### src/rtl/pe_row_conv.sv
// Row-stationary convolution PE: caches all filter rows and one ifmap row, then streams out
// ipsum + 1-D dot products in (ifmap, filter, output column) order over enable/ready NoC ports.
module pe_row_conv (
  input  logic        clk,
  input  logic        rst,
  input  logic [7:0]  ifmap_noc,
  input  logic        ifmap_enable,
  input  logic [7:0]  weight_noc,
  input  logic        weight_enable,
  input  logic [23:0] ipsum_noc,
  input  logic        ipsum_enable,
  input  logic [3:0]  iw_size,
  input  logic [3:0]  c,
  input  logic [3:0]  f,
  input  logic [3:0]  n,
  input  logic [3:0]  o,
  input  logic        opsum_ready,
  output logic        ifmap_ready,
  output logic        weight_ready,
  output logic        ipsum_ready,
  output logic        opsum_enable,
  output logic [23:0] opsum_noc,
  output logic [2:0]  dbg_state_o
);

  // Handshake: a word moves on the rising edge where enable && ready are both high. Input readies
  // drop for one cycle after every transfer; opsum_noc is held while opsum_enable is high.

  typedef enum logic [2:0] {
    S_IDLE   = 3'd0,
    S_LOAD_W = 3'd1,
    S_LOAD_I = 3'd2,
    S_MAC    = 3'd3,
    S_PSUM   = 3'd4,
    S_OUT    = 3'd5,
    S_DONE   = 3'd6
  } state_t;

  state_t      state_q, state_d;
  logic [5:0]  w_cnt_q, w_cnt_d;
  logic [5:0]  i_cnt_q, i_cnt_d;
  logic        w_gap_q, w_gap_d;
  logic        i_gap_q, i_gap_d;
  logic [1:0]  s_q, s_d;
  logic [3:0]  ch_q, ch_d;
  logic [3:0]  p_q, p_d;
  logic [3:0]  fi_q, fi_d;
  logic [3:0]  ni_q, ni_d;
  logic [23:0] acc_q, acc_d;
  logic [23:0] psum_q, psum_d;
  logic        have_psum_q, have_psum_d;
  logic [23:0] opsum_q, opsum_d;

  logic signed [7:0] wspad [0:47];
  logic signed [7:0] ispad [0:39];

  logic [5:0] c_num, f_num, c3, cf, w_last, i_last;
  logic [5:0] w_rd_addr, i_rd_addr;
  logic signed [7:0]  w_rd, i_rd;
  logic signed [15:0] prod;
  logic [23:0] prod_ext;
  logic w_xfer, i_xfer, p_xfer;
  logic mac_first, mac_last;
  logic unused_cfg;

  assign unused_cfg = ^o;

  assign c_num  = 6'(c) + 6'd1;
  assign f_num  = 6'(f) + 6'd1;
  assign c3     = c_num + c_num + c_num;
  assign cf     = c_num * f_num;
  assign w_last = cf + cf + cf - 6'd1;
  assign i_last = (6'(iw_size) + 6'd2) * c_num - 6'd1;

  assign weight_ready = (state_q == S_LOAD_W) && !w_gap_q;
  assign ifmap_ready  = (state_q == S_LOAD_I) && !i_gap_q;
  assign ipsum_ready  = ((state_q == S_MAC) || (state_q == S_PSUM)) && !have_psum_q;
  // The MAC phase after each opsum is at least three cycles, which guarantees the enable gap.
  assign opsum_enable = (state_q == S_OUT);
  assign opsum_noc    = opsum_q;
  assign dbg_state_o  = state_q;

  assign w_xfer = weight_enable && weight_ready;
  assign i_xfer = ifmap_enable && ifmap_ready;
  assign p_xfer = ipsum_enable && ipsum_ready;

  assign w_rd_addr = 6'(fi_q) * c3 + 6'(s_q) * c_num + 6'(ch_q);
  assign i_rd_addr = (6'(p_q) + 6'(s_q)) * c_num + 6'(ch_q);
  assign w_rd      = wspad[w_rd_addr];
  assign i_rd      = ispad[i_rd_addr];
  assign prod      = w_rd * i_rd;
  assign prod_ext  = {{8{prod[15]}}, prod};
  assign mac_first = (s_q == 2'd0) && (ch_q == 4'd0);
  assign mac_last  = (s_q == 2'd2) && (ch_q == c);

  always_ff @(posedge clk) begin
    if (w_xfer) wspad[w_cnt_q] <= weight_noc;
    if (i_xfer) ispad[i_cnt_q] <= ifmap_noc;
  end

  always_ff @(posedge clk) begin
    if (rst) begin
      state_q     <= S_IDLE;
      w_cnt_q     <= '0;
      i_cnt_q     <= '0;
      w_gap_q     <= 1'b0;
      i_gap_q     <= 1'b0;
      s_q         <= '0;
      ch_q        <= '0;
      p_q         <= '0;
      fi_q        <= '0;
      ni_q        <= '0;
      acc_q       <= '0;
      psum_q      <= '0;
      have_psum_q <= 1'b0;
      opsum_q     <= '0;
    end else begin
      state_q     <= state_d;
      w_cnt_q     <= w_cnt_d;
      i_cnt_q     <= i_cnt_d;
      w_gap_q     <= w_gap_d;
      i_gap_q     <= i_gap_d;
      s_q         <= s_d;
      ch_q        <= ch_d;
      p_q         <= p_d;
      fi_q        <= fi_d;
      ni_q        <= ni_d;
      acc_q       <= acc_d;
      psum_q      <= psum_d;
      have_psum_q <= have_psum_d;
      opsum_q     <= opsum_d;
    end
  end

  always_comb begin
    state_d     = state_q;
    w_cnt_d     = w_cnt_q;
    i_cnt_d     = i_cnt_q;
    w_gap_d     = w_xfer;
    i_gap_d     = i_xfer;
    s_d         = s_q;
    ch_d        = ch_q;
    p_d         = p_q;
    fi_d        = fi_q;
    ni_d        = ni_q;
    acc_d       = acc_q;
    psum_d      = psum_q;
    have_psum_d = have_psum_q;
    opsum_d     = opsum_q;

    // The ipsum for the current output point may arrive any time during MAC or PSUM.
    if (p_xfer) begin
      psum_d      = ipsum_noc;
      have_psum_d = 1'b1;
    end

    case (state_q)
      S_IDLE: state_d = S_LOAD_W;

      S_LOAD_W: begin
        if (w_xfer) begin
          if (w_cnt_q == w_last) begin
            w_cnt_d = '0;
            state_d = S_LOAD_I;
          end else begin
            w_cnt_d = w_cnt_q + 6'd1;
          end
        end
      end

      S_LOAD_I: begin
        if (i_xfer) begin
          if (i_cnt_q == i_last) begin
            i_cnt_d = '0;
            state_d = S_MAC;
          end else begin
            i_cnt_d = i_cnt_q + 6'd1;
          end
        end
      end

      S_MAC: begin
        acc_d = mac_first ? prod_ext : acc_q + prod_ext;
        if (mac_last) begin
          s_d     = '0;
          ch_d    = '0;
          state_d = S_PSUM;
        end else if (ch_q == c) begin
          ch_d = '0;
          s_d  = s_q + 2'd1;
        end else begin
          ch_d = ch_q + 4'd1;
        end
      end

      S_PSUM: begin
        if (have_psum_q) begin
          opsum_d = acc_q + psum_q;
          state_d = S_OUT;
        end
      end

      S_OUT: begin
        if (opsum_ready) begin
          have_psum_d = 1'b0;
          state_d     = S_MAC;
          if (p_q == iw_size - 4'd1) begin
            p_d = '0;
            if (fi_q == f) begin
              fi_d = '0;
              if (ni_q == n) begin
                state_d = S_DONE;
              end else begin
                ni_d    = ni_q + 4'd1;
                state_d = S_LOAD_I;
              end
            end else begin
              fi_d = fi_q + 4'd1;
            end
          end else begin
            p_d = p_q + 4'd1;
          end
        end
      end

      S_DONE: state_d = S_DONE;

      default: state_d = S_IDLE;
    endcase
  end

endmodule

### config.mk
export PLATFORM = ihp-sg13g2
export DESIGN_NAME = pe_row_conv
export DESIGN_NICKNAME = d
export VERILOG_FILES = /design/src/rtl/pe_row_conv.sv
export SDC_FILE = /design/constraint.sdc
export NUM_CORES = 1
export LEC_CHECK = 0
export ABC_AREA = 1
export BUFFER_PORTS_ARGS = -buffer_cell sg13g2_buf_2
export CAP_MARGIN = 5
export CORE_MARGIN = 25
export CORE_UTILIZATION = 40
export CTS_BUF_LIST = sg13g2_buf_8
export DETAILED_ROUTE_END_ITERATION = 8
export GPL_TIMING_DRIVEN = 0
export SYNTH_ARGS = -nofsm -noshare
export SYNTH_HDL_FRONTEND = slang
export SYNTH_SLANG_ARGS = --single-unit
### constraint.sdc
create_clock -name clk -period 5.65 [get_ports clk]
set_clock_uncertainty 0.05 [all_clocks]
set_input_delay 0.565 -clock clk [delete_from_list [all_inputs] [get_ports clk]]
set_output_delay 0.565 -clock clk [all_outputs]
set_load 0.05 [all_outputs]
* After elaboration in Yosys (flattened, before gate mapping)
Memory sizes are Yosys's and may differ from the RTL's.
Index checks and enable logic that the tools add are counted.
** Word-level totals
- Register bits :: 108
- Memory bits (writable) :: 704
- Output and inout port bits :: 31
- Memories kept :: 2
- Bits of input ports :: 66
** Memory list
- wspad :: depth 48, bits a word 8, rd ports 1, clocked after Yosys merged registers in 0, write ports 1, line 54 : logic signed [7:0] wspad [0:47];
- ispad :: depth 40, bits a word 8, rd ports 1, clocked after Yosys merged registers in 0, write ports 1, line 55 : logic signed [7:0] ispad [0:39];
** Operators by class
- Multipliers :: 6
- Reduce and logical (&&, ||, !) cells :: 24
- Eq/ne operators :: 20
- Muxes and demuxes :: 27
- Add/subtract/negate cells :: 23
- Bitwise operators :: 1
** Operators by type and width (number)
- $add 24x24->24 :: 2
- $mux 3 :: 10
- $mux 24 :: 1
- $pmux 3 s7 :: 1
- $add 6x6->6 :: 3
- $mul 5x5->6 :: 3
- $add 4x1->4 const B :: 4
- $eq 4x4->1 :: 4
- $mul 8x8->16 :: 1
- $mux 4 :: 4
- $add 6x1->6 const B :: 2
- $add 6x4->6 :: 2
- $eq 6x6->1 :: 2
- $mux 6 :: 2
- $sub 6x1->6 const B :: 2
- $add 4x1->5 const B :: 2
- $ne 2x2->1 const B :: 5
- $reduce_and 2->1 :: 5
- $eq 3x3->1 const B :: 3
- $logic_and 1x1->1 :: 8
- $mux 1 :: 7
- $reduce_and 7->1 :: 1
- $add 5x5->6 :: 1
- $add 6x5->6 :: 1
- 20 further kinds :: 25

* Longest topological paths before layout
An unclocked memory read counts as a cell.
- Depth after elaboration :: 10
- Mapped depth :: 79
- Gate-level depth less buffers :: 74

* Least setup slack after synthesis
Ideal clock, no wire load.
- Kind :: input-to-reg
- Start point :: in c[2]
- End point :: reg acc_q[23]
- Stages :: 70
- Path slack :: -0.189 ns
- Data arrival time :: 5.671 ns
- Library setup time :: 0.118 ns
- Path through :: buf_8 -> nand3_1 -> nand2_2 -> buf_8 -> inv_16 -> nand2_2 -> xnor2_1 -> xor2_1 -> xnor2_1 -> nand2_2 -> nand2_2 -> xnor2_1 -> xnor2_1 -> nand2_2 -> nand3_1 -> buf_2 -> nand2_2 -> buf_8 -> (+34 left out) -> xnor2_1 -> inv_1 -> nor2_2 -> nor2_2 -> nand2_2 -> nand2_2 -> nand3_1 -> nand2_2 -> nand3_1 -> nand2_2 -> nand3_1 -> nand2_2 -> nand3_1 -> nand3_1 -> nand3_1 -> nand2_2 -> nor2b_2 -> nor2b_2
** On the way
- Cells in the longest elaborated chain, start to end :: 10
- Elaborated cells on any way between the ends :: 14
** RTL lines
- start, declared :: line 13 : input logic [3:0] c,
- $add 4x1->5 (*) :: line 68 : assign c_num = 6'(c) + 6'd1;
- $add 5x5->6 :: line 70 : assign c3 = c_num + c_num + c_num;
- $add 6x5->6 :: line 70
- $mul 4x6->6 :: line 87 : assign w_rd_addr = 6'(fi_q) * c3 + 6'(s_q) * c_num + 6'(ch_q);
- $add 6x6->6 :: line 87
- $add 6x4->6 :: line 87
- $mem_v2 48x8
- $mul 8x8->16 (*) :: line 91 : assign prod = w_rd * i_rd;
- $add 24x24->24 :: line 183 : acc_d = mac_first ? prod_ext : acc_q + prod_ext;
- $mux 24 (*) :: line 183
- end signal, assigned :: line 113 : acc_q <= '0;
- end signal, assigned :: line 128 : acc_q <= acc_d;
- end, declared :: line 49 : logic [23:0] acc_q, acc_d;
Mark *: on every way between the ends. The rest lies on a longest branch, timed or not.
A chain may end at the register's enable or synchronous reset.

* Worst setup path after layout
- Start point :: in c[0]
- End point :: reg acc_q[22]
Same word-level chain as after synthesis.

==> flow_metrics.env <==
export IMPL_cts_root_buffer_cell="buf_8"
export IMPL_synthesis_area_um2=86430
export IMPL_final_hold_viol_count=0
export IMPL_synth_seq_cells=812
export IMPL_hold_path_class="flip-flop to flip-flop"
export IMPL_tapcell_inserted=0
export IMPL_ir_drop_v=0.03248
export IMPL_syn_area_per_cell_um2=14.33
export IMPL_clkSlewWorstSetupHoldPaths_ns=0.03
export IMPL_place_port_buffers=85
export IMPL_ys_top_cells_by_count="1,277 x o21ai_1, 1,273 x nand2_1, 812 x dfrbpq_1, 434 x nand2b_1, 357 x buf_1"
export IMPL_groute_usage_overall=0.1149
export IMPL_detail_route_vias_per_cell=6.061
export IMPL_drt_pass1_iterations=5
export IMPL_drt_wirelength_per_cell_um=31.74
export IMPL_gpl_final_weighted_congestion=0.5139
export IMPL_die_x_um=514.8
export IMPL_number_of_antenna_violations_at_the_first_check_in_global_routing=1
export IMPL_timing_final_max_slew_violations=0
export IMPL_path_delay_family="simple AND/OR/NAND/NOR gates"
export IMPL_grt_pass1_vias=44293
export IMPL_fin_util=0.4846
export IMPL_clock_sink_count=812
export IMPL_grt_setup_unrepaired="true"
export IMPL_power_switching_fraction=0.3072
export IMPL_share_clk_of_total_power=0.180
export IMPL_synth_area_leaders="dfrbpq_1 46%, o21ai_1 13%, nand2_1 11%"
export IMPL_worst_setup_path_end_kind="flip-flop"
export IMPL_die_h_um=514.8
export IMPL_cp_num_buf_inv=19
export IMPL_critical_path_most_common_cell="nand2_2"
export IMPL_grt_first_pass_wirelength_mm=346.7
export IMPL_net_switching_power_uw=5555
export IMPL_post_synth_top_area_cell="dfrbpq_1"
export IMPL_ys_dominant_reg_cell="dfrbpq_1"
export IMPL_worst_slew_pin_slew_ns=1.443
export IMPL_layout_stage_area_growth_over_the_synthesis_result_pct=20.03
export IMPL_cellInternalPower_uw=12520
export IMPL_total_leakage_power_uw=7.386
export IMPL_share_of_layout_cells_above_drive_strength_1=0.1125
export IMPL_critPathArrivalTime_ns=6.99
export IMPL_post_synth_top_count_cell="o21ai_1"
export IMPL_number_of_antenna_repair_diodes=0
export IMPL_slew_headroom=0.4247
export IMPL_worst_path_cell_with_the_longest_stage_delay="o21ai_1"
export IMPL_yosysWarnings=1
export IMPL_core_rowCount=122
export IMPL_syn_inst=6031
export IMPL_route_detailed_drc=0
export IMPL_placed_area_um2=95580
export IMPL_drt_first_iter_violations=3673
export IMPL_category_of_the_most_critical_setup_path="input port to flip-flop"
export IMPL_routed_wl_mm=243.2
export IMPL_count_of_nets_after_finishing=7714
export IMPL_cp_max_fo=4
export IMPL_share_comb_of_total_power=0.375
export IMPL_number_of_top_level_design_ports=97
export IMPL_clk_path_buf_depth=3
export IMPL_status="finished, violations left"
export IMPL_insertion_delay_ns=0.43
export IMPL_violations="max-fanout violations, negative setup slack"
export IMPL_fin_area_um2=103700
export IMPL_layout_min_cycle_time_ns=6.738
export IMPL_core_um2=214100
export IMPL_drv_fanout=1
export IMPL_timing_limited_maximum_frequency_ghz=0.1484
export IMPL_seq_area_frac_synth=0.4603
export IMPL_detail_route_antenna_nets=0
export IMPL_final_setup_fails=13
export IMPL_setup_slack_ns=-1.088
export IMPL_cap_viol_max_count=0
export IMPL_floorplan_die_area_um2=265100
export IMPL_routed_via_count=46436
export IMPL_grt_remaining_overflow=0
export IMPL_cts_hold_buf=0
export IMPL_cpPeakStageDelay_ns=0.26
export IMPL_dp_hpwl_mm=187.8
export IMPL_cts_htree_levels=4
export IMPL_cts_tree="done"
export IMPL_cellPowerDensity_nw_per_um2=174.3
export IMPL_power_frac_seq=0.445
export IMPL_worstSetupStartpointType="input port"
export IMPL_cts_buffers=120
export IMPL_final_period_utilization=1.193
export IMPL_fillers=12862
export IMPL_critPathRequiredTime_ns=5.90
export IMPL_yosysTopAreaCellShare=0.4603
export IMPL_initial_utilization=0.4038
export IMPL_pin_count_of_the_biggest_net_entering_global_routing=17
export IMPL_ys_types=39
-- state kept, by name, summed over array words and instances (netlist names), 2 cells and up --
signal       count
w_cnt_q          6
ispad          320
ni_q             4
acc_q           24
psum_q          24
s_q              2
opsum_noc       24
dbg_state_o      3
fi_q             4
wspad          384
ch_q             4
i_cnt_q          6
p_q              4
-- worst register-to-register path, delay by kind of cell, from the launching register on --
family / cells / stage delay [ns]
flip-flops: 1 / 0.19
AND/OR/NAND/NOR: 41 / 3.13
XOR/XNOR: 5 / 0.84
AO/OA/AOI/OAI: 8 / 0.75
buffers and inverters: 17 / 1.62
-- worst paths after layout --
check                          from                      to  slack (ns)  depth (start not counted)
min          wspad[24][0]$_DFFE_PP_  wspad[24][0]$_DFFE_PP_        0.24                          2
min reg2reg  wspad[24][0]$_DFFE_PP_  wspad[24][0]$_DFFE_PP_        0.24                          2
max                            c[0]  acc_q[22]$_SDFFE_PP0P_       -1.09                         72
max reg2reg     s_q[0]$_SDFFE_PP0P_  acc_q[22]$_SDFFE_PP0P_       -1.03                         71
-- cell usage in the layout (no fill, tap or decap), types with 39 or more instances in the layout --
| cell | n |
|---|---|
| a21oi_1 | 234 |
| tiehi | 812 |
| buf_1 | 783 |
| nand2_2 | 149 |
| buf_8 | 259 |
| inv_1 | 261 |
| mux2_1 | 70 |
| nand2b_1 | 430 |
| dfrbpq_1 | 808 |
| xnor2_1 | 158 |
| nand2_1 | 1206 |
| nand3_1 | 173 |
| nor2_1 | 280 |
| buf_4 | 99 |
| a21oi_2 | 39 |
| nor2_2 | 49 |
| nor3_1 | 53 |
| nor2b_1 | 40 |
| xor2_1 | 98 |
| buf_2 | 176 |
| o21ai_1 | 1277 |
-- power by group through the flow --
| stage | clock (uW) | sequential, uW | combinational [uW] |
|---|---|---|---|
| after floorplan | 0 | 8140 | 4320 |
| after global placement | 0 | 8130 | 5340 |
| after detailed placement | 0 | 8130 | 5590 |
| after CTS | 3230 | 8050 | 6230 |
| after global routing | 3440 | 8050 | 7380 |
| final | 3250 | 8050 | 6790 |
-- area by class of cell --
class / instances / area (um^2) / share of cell area
Buffer: 519 / 5614 / 0.05412
Clock inverter: 5 / 32.66 / 0.0003148
Timing Repair Buffer: 696 / 7415 / 0.07148
Sequential cell: 812 / 39790 / 0.3835
Clock buffer: 130 / 3066 / 0.02956
Tie cell: 812 / 5893 / 0.05681
Inverter: 291 / 1765 / 0.01702
Multi-Input combinational cell: 4396 / 40160 / 0.3872
-- per-stage QoR --
step / instances / hold WS [ns] / setup TNS [ns] / total power [uW] / worst slack, ns
2_1_floorplan: 6842 / 0.2157 / -0.4613 / 12460 / -0.1742
3_3_place_gp: 6927 / 0.2254 / -17.58 / 13470 / -1.739
3_5_place_dp: 7261 / 0.2284 / -53.93 / 13720 / -3.535
4_1_cts: 7639 / 0.1991 / -7.450 / 17510 / -0.8248
5_1_grt: 7661 / 0.1726 / -13.11 / 18870 / -1.498
6_report: 7661 / 0.2382 / -8.170 / 18080 / -1.088
-- metal layers --
metal   track usage  wire, um
Metal5    0.0005717       835
Metal4      0.01079     18220
Metal3       0.1925    111300
Metal2       0.2628    112800
-- cells by family (layout without fill, tap and decap cells) --
group,after synthesis,after routing,share of synthesized area
compound gates,1599,1599,0.1703
xor+xnor,256,256,0.04299
buf+inv,822,1641,0.08124
flops,812,812,0.4603
mux,70,70,0.01470
other cells,1,812,0.00008397
simple gates,2471,2471,0.2304
-- timing repair --
item                                    in CTS  in global routing
resized for setup                          484                115
setup buffers                              268                 90
hold endpoints to repair                     0                  0
pin swaps                                  171                184
endpoints found under the setup margin      23                 17
(Power assumes the default switching activity.)
